==> src/rtl/pcs_tx_ordered_set_gen.sv <==
// 1000BASE-X PCS transmit code-group generator.
// Turns a GMII-style octet stream (txd/tx_en/tx_er) into unencoded code groups
// for the 8b/10b encoder: /I/ idles, /S/, data, /V/, /T/R/ with even-alignment
// /R/, carrier-extension /R/ and frame bursts (/R/R/S/).
// All outputs are registered; the word seen after edge n derives from the
// inputs sampled at edge n.
module pcs_tx_ordered_set_gen #(
   parameter int         CNT_W  = 16,
   parameter logic [7:0] IDLE_D = 8'h50,
   parameter logic [7:0] CEXT_D = 8'h0F
) (
   input  logic             clk,
   input  logic             rst,
   input  logic [7:0]       txd,
   input  logic             tx_en,
   input  logic             tx_er,
   output logic [7:0]       tx_data,
   output logic             tx_datak,
   output logic             tx_even,
   output logic [CNT_W-1:0] frame_cnt,
   output logic             drop_octet
);

   localparam logic [7:0]       K28_5   = 8'hBC;
   localparam logic [7:0]       K_START = 8'hFB;
   localparam logic [7:0]       K_TERM  = 8'hFD;
   localparam logic [7:0]       K_CEXT  = 8'hF7;
   localparam logic [7:0]       K_ERR   = 8'hFE;
   localparam logic [CNT_W-1:0] CNT_ONE = 1;

   typedef enum logic [2:0] {
      IDLE,
      DATA,
      END_R,
      EXTEND,
      END_R2
   } state_t;

   state_t     state, state_nxt;
   logic       idle_ok, idle_ok_nxt;
   logic [7:0] data_nxt;
   logic       datak_nxt;
   logic       drop_nxt;
   logic       cnt_inc;
   logic       next_even;
   logic       cext_in;

   // The word being computed lands in the slot opposite to the current one.
   assign next_even = ~tx_even;
   assign cext_in   = ~tx_en & tx_er;

   // Next-state and next-word decode; /S/ only ever goes into an even slot.
   always_comb begin
      // NOTE: every output of this block gets a default first, so no path can leave one unassigned and infer a latch.
      state_nxt   = state;
      idle_ok_nxt = idle_ok;
      data_nxt    = K_CEXT;
      datak_nxt   = 1'b1;
      drop_nxt    = 1'b0;
      cnt_inc     = 1'b0;
      unique case (state)
         IDLE: begin
            if (next_even) begin
               if (tx_en && idle_ok) begin
                  data_nxt  = K_START;
                  cnt_inc   = 1'b1;
                  state_nxt = DATA;
               end else begin
                  data_nxt = K28_5;
                  drop_nxt = tx_en;
               end
            end else begin
               // Second half of /I/: a full idle has now been sent.
               data_nxt    = IDLE_D;
               datak_nxt   = 1'b0;
               idle_ok_nxt = 1'b1;
               drop_nxt    = tx_en;
            end
         end
         DATA: begin
            if (tx_en) begin
               if (tx_er) begin
                  data_nxt = K_ERR;
               end else begin
                  data_nxt  = txd;
                  datak_nxt = 1'b0;
               end
            end else begin
               data_nxt    = K_TERM;
               idle_ok_nxt = 1'b0;
               state_nxt   = END_R;
            end
         end
         END_R: begin
            drop_nxt = tx_en;
            if (cext_in)        state_nxt = EXTEND;
            else if (next_even) state_nxt = END_R2;
            else                state_nxt = IDLE;
         end
         EXTEND: begin
            if (tx_en) begin
               if (next_even) begin
                  // Burst: the next frame may start without an idle.
                  data_nxt  = K_START;
                  cnt_inc   = 1'b1;
                  state_nxt = DATA;
               end else begin
                  drop_nxt = 1'b1;
               end
            end else if (tx_er) begin
               if (txd != CEXT_D) data_nxt = K_ERR;
            end else if (next_even) begin
               state_nxt = END_R2;
            end else begin
               state_nxt = IDLE;
            end
         end
         END_R2: begin
            drop_nxt  = tx_en;
            state_nxt = IDLE;
         end
         default: begin
            data_nxt  = K28_5;
            state_nxt = IDLE;
         end
      endcase
   end

   // Output and state registers; reset aborts any frame in progress.
   always_ff @(posedge clk) begin
      // NOTE: sequential state uses non-blocking assignments so every register samples pre-edge values.
      if (rst) begin
         state      <= IDLE;
         idle_ok    <= 1'b0;
         tx_data    <= K28_5;
         tx_datak   <= 1'b1;
         tx_even    <= 1'b1;
         frame_cnt  <= '0;
         drop_octet <= 1'b0;
      end else begin
         state      <= state_nxt;
         idle_ok    <= idle_ok_nxt;
         tx_data    <= data_nxt;
         tx_datak   <= datak_nxt;
         tx_even    <= ~tx_even;
         drop_octet <= drop_nxt;
         if (cnt_inc) frame_cnt <= frame_cnt + CNT_ONE;
      end
   end

endmodule

==> config.mk <==
export PLATFORM = asap7
export DESIGN_NAME = pcs_tx_ordered_set_gen
export DESIGN_NICKNAME = d
export VERILOG_FILES = /design/src/rtl/pcs_tx_ordered_set_gen.sv
export SDC_FILE = /design/constraint.sdc
export NUM_CORES = 1
export LEC_CHECK = 0
export ABC_CLOCK_PERIOD_IN_PS = 690
export BUFFER_PORTS_ARGS = -buffer_cell BUFx2_ASAP7_75t_R
export CORE_MARGIN = 1
export CORE_UTILIZATION = 35
export CORNER = TC
export CTS_BUF_LIST = BUFx2_ASAP7_75t_R BUFx4_ASAP7_75t_R BUFx8_ASAP7_75t_R
export CTS_CLUSTER_DIAMETER = 30
export DETAILED_ROUTE_END_ITERATION = 10
export PLACE_DENSITY = 0.64
export SYNTH_ARGS = -nofsm -noshare
export SYNTH_HDL_FRONTEND = slang
export SYNTH_SLANG_ARGS = --single-unit
==> constraint.sdc <==
# times in ps, capacitances in fF
create_clock -name clk -period 690 [get_ports clk]
set_input_delay 138 -clock clk [delete_from_list [all_inputs] [get_ports clk]]
set_output_delay 138 -clock clk [all_outputs]
set_load 1 [all_outputs]
---- Word-level counts from Yosys, hierarchy flattened ----
Cells that the tools add are included.
word-level totals
  register bits after elaboration ......... 31
  output and inout bits ................... 27
  logic and storage cells ................. 62
operators by class
  add/sub/neg operators ................... 1
  bitwise operators ....................... 3
  eq/ne operators ......................... 11
  reduce and logical (&&, ||, !) cells .... 6
  mux-type cells .......................... 34
operators by type and width
  kind                     count
  $mux W8                  4
  $pmux W8 S4              1
  $mux W3                  8
  $add A16 B1 Y16 const B  1
  $mux W1                  12
  $mux W4                  3
  $pmux W3 S4              1
  $ne A2 B2 Y1 const B     4
  $ne A8 B4 Y1 const B     1
  $mux W7                  1
  $eq A3 B2 Y1 const B     2
  $ne A3 B3 Y1 const B     2
  $pmux W1 S2              3
  $reduce_and A5 Y1        1
  $eq A3 B1 Y1 const B     1
  $eq A3 B3 Y1 const B     1
  $logic_not A3 Y1         1
  $pmux W1 S3              1
  $reduce_and A3 Y1        1
  $not A1 Y1               2
  $reduce_bool A2 Y1       1
  $reduce_or A2 Y1         1
  $and A1 B1 Y1            1
  $logic_and A1 B1 Y1      1

---- Longest topological paths before layout ----
Gate-level depths: netlist (run 1).
  word-level depth ........................ 5
  depth in mapped cells ................... 7
  mapped depth without buffers ............ 5

---- Worst setup path after synthesis (run 1) ----
No wires, ideal clock.
  kind .................................... in2reg
  start ................................... input tx_en
  end ..................................... register frame_cnt[4]
  path slack .............................. 386.6 ps
  stages .................................. 5
  data arrival time ....................... 286.1 ps
  buffers on the path ..................... 0
  library setup time ...................... 17.3 ps
  cell sequence ........................... NAND3x1 OR3x1 OR4x1 XNOR2x1 AND2x2
between the ends
  cells in the longest elaborated chain, start to end .. 4
ends and longest elaborated chain
  element                 RTL line  text
  start: declaration      15        input logic tx_en,
  $logic_and A1 B1 Y1     64        if (tx_en && idle_ok) begin
  $mux W1                 64
  $mux W1                 63        if (next_even) begin
  $pmux W1 S2 (*)         61        unique case (state)
  end signal: assignment  147       if (cnt_inc) frame_cnt <= frame_cnt + CNT_ONE;
  end: declaration        20        output logic [CNT_W-1:0] frame_cnt,
Mark *: on every way between the ends. The rest lies on a longest branch, timed or not.
A chain may end at the register's enable or synchronous reset.

---- Worst setup path in the final report (run 1) ----
  start ................................... register tx_even
  end ..................................... output tx_even
RTL lines
  element                   RTL line  text
  start: declaration        19        output logic tx_even,
  start signal: assignment  145       tx_even <= ~tx_even;
No word-level cell between the ends.

==> results of run 1 <==
[layout make-up]
type                            instances  area [um2]  area share [%]
Clock buffer                            6      0.5395           1.942
Sequential cell                        31       9.040           32.55
Multi-Input combinational cell        114       11.88           42.78
Inverter                               39       1.720           6.194
Tap cell                               58       1.691           6.089
Clock inverter                          2      0.1312          0.4724
Timing Repair Buffer                   38       2.770           9.974
[routing by layer]
layer | track usage (%) | wire length (um) | share of wire, % | vias to the layer above
M1 | - | - | - | 709
M2 | 11.60 | 161 | 40 | 883
M3 | 9.288 | 180 | 44 | 101
M4 | 2.055 | 34 | 8.4 | 33
M5 | 2.855 | 30 | 7.4 | 0
M6 | 0 | 0 | 0 | 0
M7 | 0 | 0 | 0 | -
[power groups by stage]
stage	combinational [mW]	clock [mW]	sequential, mW
floorplan	0.0622	0	0.0760
global placement	0.0671	0	0.0812
detailed placement	0.0671	0	0.0811
CTS	0.0673	0.0324	0.0786
global route	0.0710	0.0340	0.0792
finish	0.0671	0.0320	0.0785
[synth_stat cells, drive strengths merged (4+ instances only)]
library cell  instances  area [um2]
XNOR2                 9       1.502
OA21                 10       1.021
OR3                  10      0.8748
OR4                  12       1.239
DFFHQN               31       9.040
AND2                 11       1.021
AND3                  7      0.6124
OR5                   4      0.4666
OA211                 7      0.8165
OAI21                 5      0.5832
INV                  39       1.720
NAND2                10      0.8748
AO21                 12       1.050
BUF                   9      0.7144
OR2                   6      0.5249
[worst max-delay path by stage]
stage / to / slack [ps] / cells after the start
floorplan: frame_cnt[4] / 387 / 5
global placement: frame_cnt[4] / 330 / 6
detailed placement: frame_cnt[4] / 328 / 6
CTS: tx_even / 359 / 2
global route: tx_even / 350 / 2
finish: tx_even / 359 / 2
[tightest hold or removal path: cells and delay by family (launching register included)]
kind	cells	cell delay, ps
flops	1	60
simple gates	2	26
[cells by family after synthesis]
logic type / after synthesis
simple gates: 66
buf+inv: 48
compound gates: 39
flops: 31
xor+xnor: 9
[stage by stage]
| step | total power, mW | hold slack [ps] | setup slack, ps | utilization (%) |
|---|---|---|---|---|
| 6_report | 0.1776 | 68.65 | 359.2 | 43.79 |
| 5_1_grt | 0.1843 | 73.30 | 350.1 | 43.79 |
| 4_1_cts | 0.1783 | 68.80 | 358.6 | 43.79 |
| 3_5_place_dp | 0.1481 | 69.42 | 327.7 | 42.74 |
| 3_3_place_gp | 0.1483 | 69.72 | 329.6 | 42.74 |
| 2_1_floorplan | 0.1382 | 67.08 | 386.6 | - |
[placed cells by master, fill, tap and decap left out, types with 5 or more instances in the layout]
cell type / count
AO21x1: 12
OR4x1: 11
AND3x1: 7
NAND2x1: 10
OA21x2: 10
BUFx2: 43
XNOR2x2: 5
INVx1: 38
OAI21x1: 5
OA211x2: 7
AND2x2: 10
OR3x1: 10
OR2x2: 6
DFFHQNx1: 31
[sequential cells by signal, summed over array words and instances, names as in the netlist]
register / flops
idle_ok: 1
tx_even: 1
frame_cnt: 16
state: 3
drop_octet: 1
tx_data: 8
tx_datak: 1
==> flow_metrics.env, run 1 <==
export IMPL_synthCells=193
export IMPL_synth_xor_xnor_area_share_pct=6.429
export IMPL_grt_total_usage_pct=5.227
export IMPL_die_w_um=10.17
export IMPL_postCtsHoldBufs=0
export IMPL_critPathArrivalTime_ps=193
export IMPL_setup_viol=0
export IMPL_grt_max_degree=19
export IMPL_yosysSeqAreaShare_pct=38.70
export IMPL_n_fill_cell=357
export IMPL_dp_hpwl_um=309.6
export IMPL_r2r_start="state[1]"
export IMPL_clock_latency_ps=52
export IMPL_slowest_delay_ps=82
export IMPL_synth_simple_area_share_pct=26.84
export IMPL_cts_root_buf="BUFx2"
export IMPL_yosysWarnings=1
export IMPL_endpoint_kind="output pin"
export IMPL_die_area_um2=103.4
export IMPL_period_share_pct=47.94
export IMPL_synth_cell_type_count=28
export IMPL_p_int_mw=0.1167
export IMPL_rsz0062_at_grt="false"
export IMPL_period_needed_ps=330.8
export IMPL_coreArea_um2=63.42
export IMPL_holdPathEnd="frame_cnt[9]"
export IMPL_relSlewSlack_pct=63.34
export IMPL_cts_resized=0
export IMPL_htreeDepth=2
export IMPL_hold_viol=0
export IMPL_synth_fa_ha_area_share_pct=0
export IMPL_p_seq_share_pct=44.2
export IMPL_syn_nets=205
export IMPL_rr_worst_depth=5
export IMPL_grt_pass1_vias=1672
export IMPL_clkPwrFrac_pct=18.0
export IMPL_cts_path_max_buffers=2
export IMPL_io_pins=39
export IMPL_synthArstFlopShare_pct=0
export IMPL_cts_tree="built"
export IMPL_max_freq_ghz=3.023
export IMPL_maxSlewViolCount=0
export IMPL_slowest_stage="DFFHQNx1"
export IMPL_post_route_drc_count=0
export IMPL_portBuffers=38
export IMPL_drt_iter0_drc=50
export IMPL_reg2reg_to="frame_cnt[14]"
export IMPL_die_y_um=10.17
export IMPL_p_sw_share_pct=34.29
export IMPL_area_growth_pct=18.91
export IMPL_hold_path_depth=2
export IMPL_ys_ff_latch=31
export IMPL_num_rows=29
export IMPL_start_util_pct=36.83
export IMPL_crit_required_ps=552
export IMPL_clock_sinks=31
export IMPL_synth_area_um2=23.36
export IMPL_finalSetupTns_ps=0
export IMPL_synthFlopType="DFFHQNx1"
export IMPL_status="complete, no violations"
export IMPL_path_cells="INVx1 > BUFx2"
export IMPL_cellLeakagePower_nw=25.10
export IMPL_cts_buffers=5
export IMPL_place_congestion=0.5012
export IMPL_detail_route_wl_per_cell_um=1.406
export IMPL_syn_area_per_cell_um2=0.1210
export IMPL_critical_path_class="register to output pin"
export IMPL_drtAntennaViolNets=0
export IMPL_vias_per_cell=5.993
export IMPL_drv_cap=0
export IMPL_final_cell_count_no_fill=288
export IMPL_hold_start="frame_cnt[9]"
export IMPL_clock_skew_ps=5.619
export IMPL_crit_fanout=7
export IMPL_worstSetupStartpointType="register"
export IMPL_nets=241
export IMPL_clk_pin_slew_worst_paths_ps=32
export IMPL_cts_setup_buffers=0
export IMPL_routed_wl_um=405
export IMPL_worst_pin_slew_ps=117.3
export IMPL_reg2reg_slack_ps=376
export IMPL_num_vias=1726
export IMPL_drive_above_1_share_pct=37.83
export IMPL_hp_class="register to register"
export IMPL_critPathBufInv=2
export IMPL_cp_top_family="flip-flops"
export IMPL_cp_startpoint="tx_even"
export IMPL_synth_compound_area_share_pct=17.60
export IMPL_synth_comb_area_leader="simple AND/OR/NAND/NOR gates"
export IMPL_p_comb_share_pct=37.8
export IMPL_grt_ovfl_total=0
export IMPL_grt_pass1_wl_um=694
export IMPL_finalInstanceArea_um2=27.77
export IMPL_power_switching_mw=0.06090
export IMPL_placed_cells=280
export IMPL_firstDrtPassIters=2
export IMPL_antenna_cells=0
export IMPL_power_density_mw_per_mm2=6394
export IMPL_peakVddDrop_mv=1.458
export IMPL_placed_cell_area_um2=27.10
(Power assumes the default switching activity.)
==> inputs of run 2 (changes only) <==
- ABC_CLOCK_PERIOD_IN_PS: 690 -> 315
- clock period: 690 -> 315 ps (I/O delays scaled with it)
==> flow_metrics.env, run 2 (synthesis results as in run 1) <==
export IMPL_r2r_start="frame_cnt[3]"
export IMPL_place_congestion=0.5042
export IMPL_drv_cap=0
export IMPL_peakVddDrop_mv=2.872
export IMPL_routed_wl_um=432
export IMPL_nets=247
export IMPL_largest_register="frame_cnt"
export IMPL_crit_required_ps=354
export IMPL_clock_sinks=31
export IMPL_maxSlewViolCount=0
export IMPL_antenna_cells=0
export IMPL_placed_cell_area_um2=27.63
export IMPL_cts_path_max_buffers=2
export IMPL_endpoint_kind="register"
export IMPL_start_util_pct=36.83
export IMPL_area_growth_pct=20.85
export IMPL_top_regs="frame_cnt: 16 flops, tx_data: 8 flops, state: 3 flops"
export IMPL_dp_hpwl_um=325.8
export IMPL_die_w_um=10.17
export IMPL_portBuffers=38
export IMPL_vias_per_cell=6.000
export IMPL_critPathArrivalTime_ps=324
export IMPL_htreeDepth=2
export IMPL_period_share_pct=90.47
export IMPL_status="complete, no violations"
export IMPL_finalSetupTns_ps=0
export IMPL_final_cell_mix="BUFx2 (43), INVx1 (38), DFFHQNx1 (31)"
export IMPL_cts_buffers=5
export IMPL_max_freq_ghz=3.509
export IMPL_cts_resized=0
export IMPL_grt_total_usage_pct=5.351
export IMPL_worst_pin_slew_ps=118.1
export IMPL_largest_reg_flops=16
export IMPL_cts_tree="built"
export IMPL_cts_setup_buffers=0
export IMPL_clock_skew_ps=4.337
export IMPL_post_route_drc_count=0
export IMPL_firstDrtPassIters=3
export IMPL_setup_viol=0
export IMPL_power_density_mw_per_mm2=13880
export IMPL_reg2reg_to="frame_cnt[14]"
export IMPL_worstSetupStartpointType="register"
export IMPL_crit_fanout=9
export IMPL_postCtsHoldBufs=0
export IMPL_finalInstanceArea_um2=28.23
export IMPL_clock_latency_ps=51
export IMPL_hold_viol=0
export IMPL_drive_above_1_share_pct=39.15
export IMPL_coreArea_um2=63.42
export IMPL_hold_path_depth=2
export IMPL_grt_ovfl_total=0
export IMPL_period_needed_ps=285.0
export IMPL_die_y_um=10.17
export IMPL_hold_start="txd[7]"
export IMPL_num_rows=29
export IMPL_detail_route_wl_per_cell_um=1.474
export IMPL_reg2reg_slack_ps=30
export IMPL_critical_path_class="register to register"
export IMPL_grt_pass1_vias=1644
export IMPL_grt_max_degree=19
export IMPL_drt_iter0_drc=84
export IMPL_cellLeakagePower_nw=26.03
export IMPL_holdPathEnd="tx_data[7]"
export IMPL_hp_class="primary input to register"
export IMPL_io_pins=39
export IMPL_relSlewSlack_pct=63.09
export IMPL_num_vias=1758
export IMPL_grt_pass1_wl_um=697
export IMPL_drtAntennaViolNets=0
export IMPL_die_area_um2=103.4
export IMPL_cts_root_buf="BUFx2"
export IMPL_final_common_cell="BUFx2"
export IMPL_clk_pin_slew_worst_paths_ps=29
export IMPL_rsz0062_at_grt="false"
export IMPL_rr_worst_depth=5
run 2: how the worst max path moves through the flow:
stage	startpoint	to	slack [ps]	cells past startpoint
3_3_place_gp	frame_cnt[3]	frame_cnt[14]	34	5
3_5_place_dp	frame_cnt[3]	frame_cnt[14]	31	5
5_1_grt	frame_cnt[3]	frame_cnt[14]	23	5
6_report	frame_cnt[3]	frame_cnt[14]	30	5
2_1_floorplan	frame_cnt[2]	frame_cnt[14]	35	5
4_1_cts	frame_cnt[3]	frame_cnt[14]	31	5
run 2: report_power, final:
part	switching, mW	leakage (nW)	internal, mW	total [mW]
Clock	0.0391	0.631	0.0276	0.0667
Combinational	0.0812	18.5	0.0786	0.160
Sequential	0.0128	6.86	0.152	0.165
run 2: critical path, stage by stage (launching register included):
cell	delay (ps)
DFFHQNx1	68
OR3x1	38
OR4x2	60
OR5x1	64
OAI21x1	16
OA211x2	28
run 2: cell type report:
class	count	area, um2
inverters	39	1.720
well taps	58	1.691
repair buffers	44	3.295
clock buffers	6	0.5395
fillers	349	35.20
clock inverters	1	0.05832
multi-input cells	114	11.88
flip-flops and latches	31	9.040
run 2: per-layer routing:
| metal | vias up | wire length (um) | global-route usage (%) | part of all wire, % |
|---|---|---|---|---|
| M1 | 720 | - | - | - |
| M2 | 904 | 169 | 11.76 | 39 |
| M3 | 97 | 192 | 9.721 | 44 |
| M4 | 37 | 38 | 1.813 | 8.8 |
| M5 | 0 | 31 | 3.107 | 7.2 |
| M6 | 0 | 0 | 0 | 0 |
| M7 | - | 0 | 0 | 0 |
run 2: through the flow:
| stage | total power, mW | hold slack (ps) | cells | setup WS, ps | utilization (%) |
|---|---|---|---|---|---|
| floorplan | 0.3026 | 67.08 | 193 | 35.19 | - |
| global placement | 0.3297 | 69.88 | 286 | 33.55 | 43.56 |
| detailed placement | 0.3305 | 69.95 | 286 | 30.82 | 43.56 |
| CTS | 0.3934 | 29.93 | 293 | 30.67 | 44.51 |
| global route | 0.4068 | 27.87 | 293 | 22.52 | 44.51 |
| finish | 0.3918 | 30.61 | 293 | 30.01 | 44.51 |
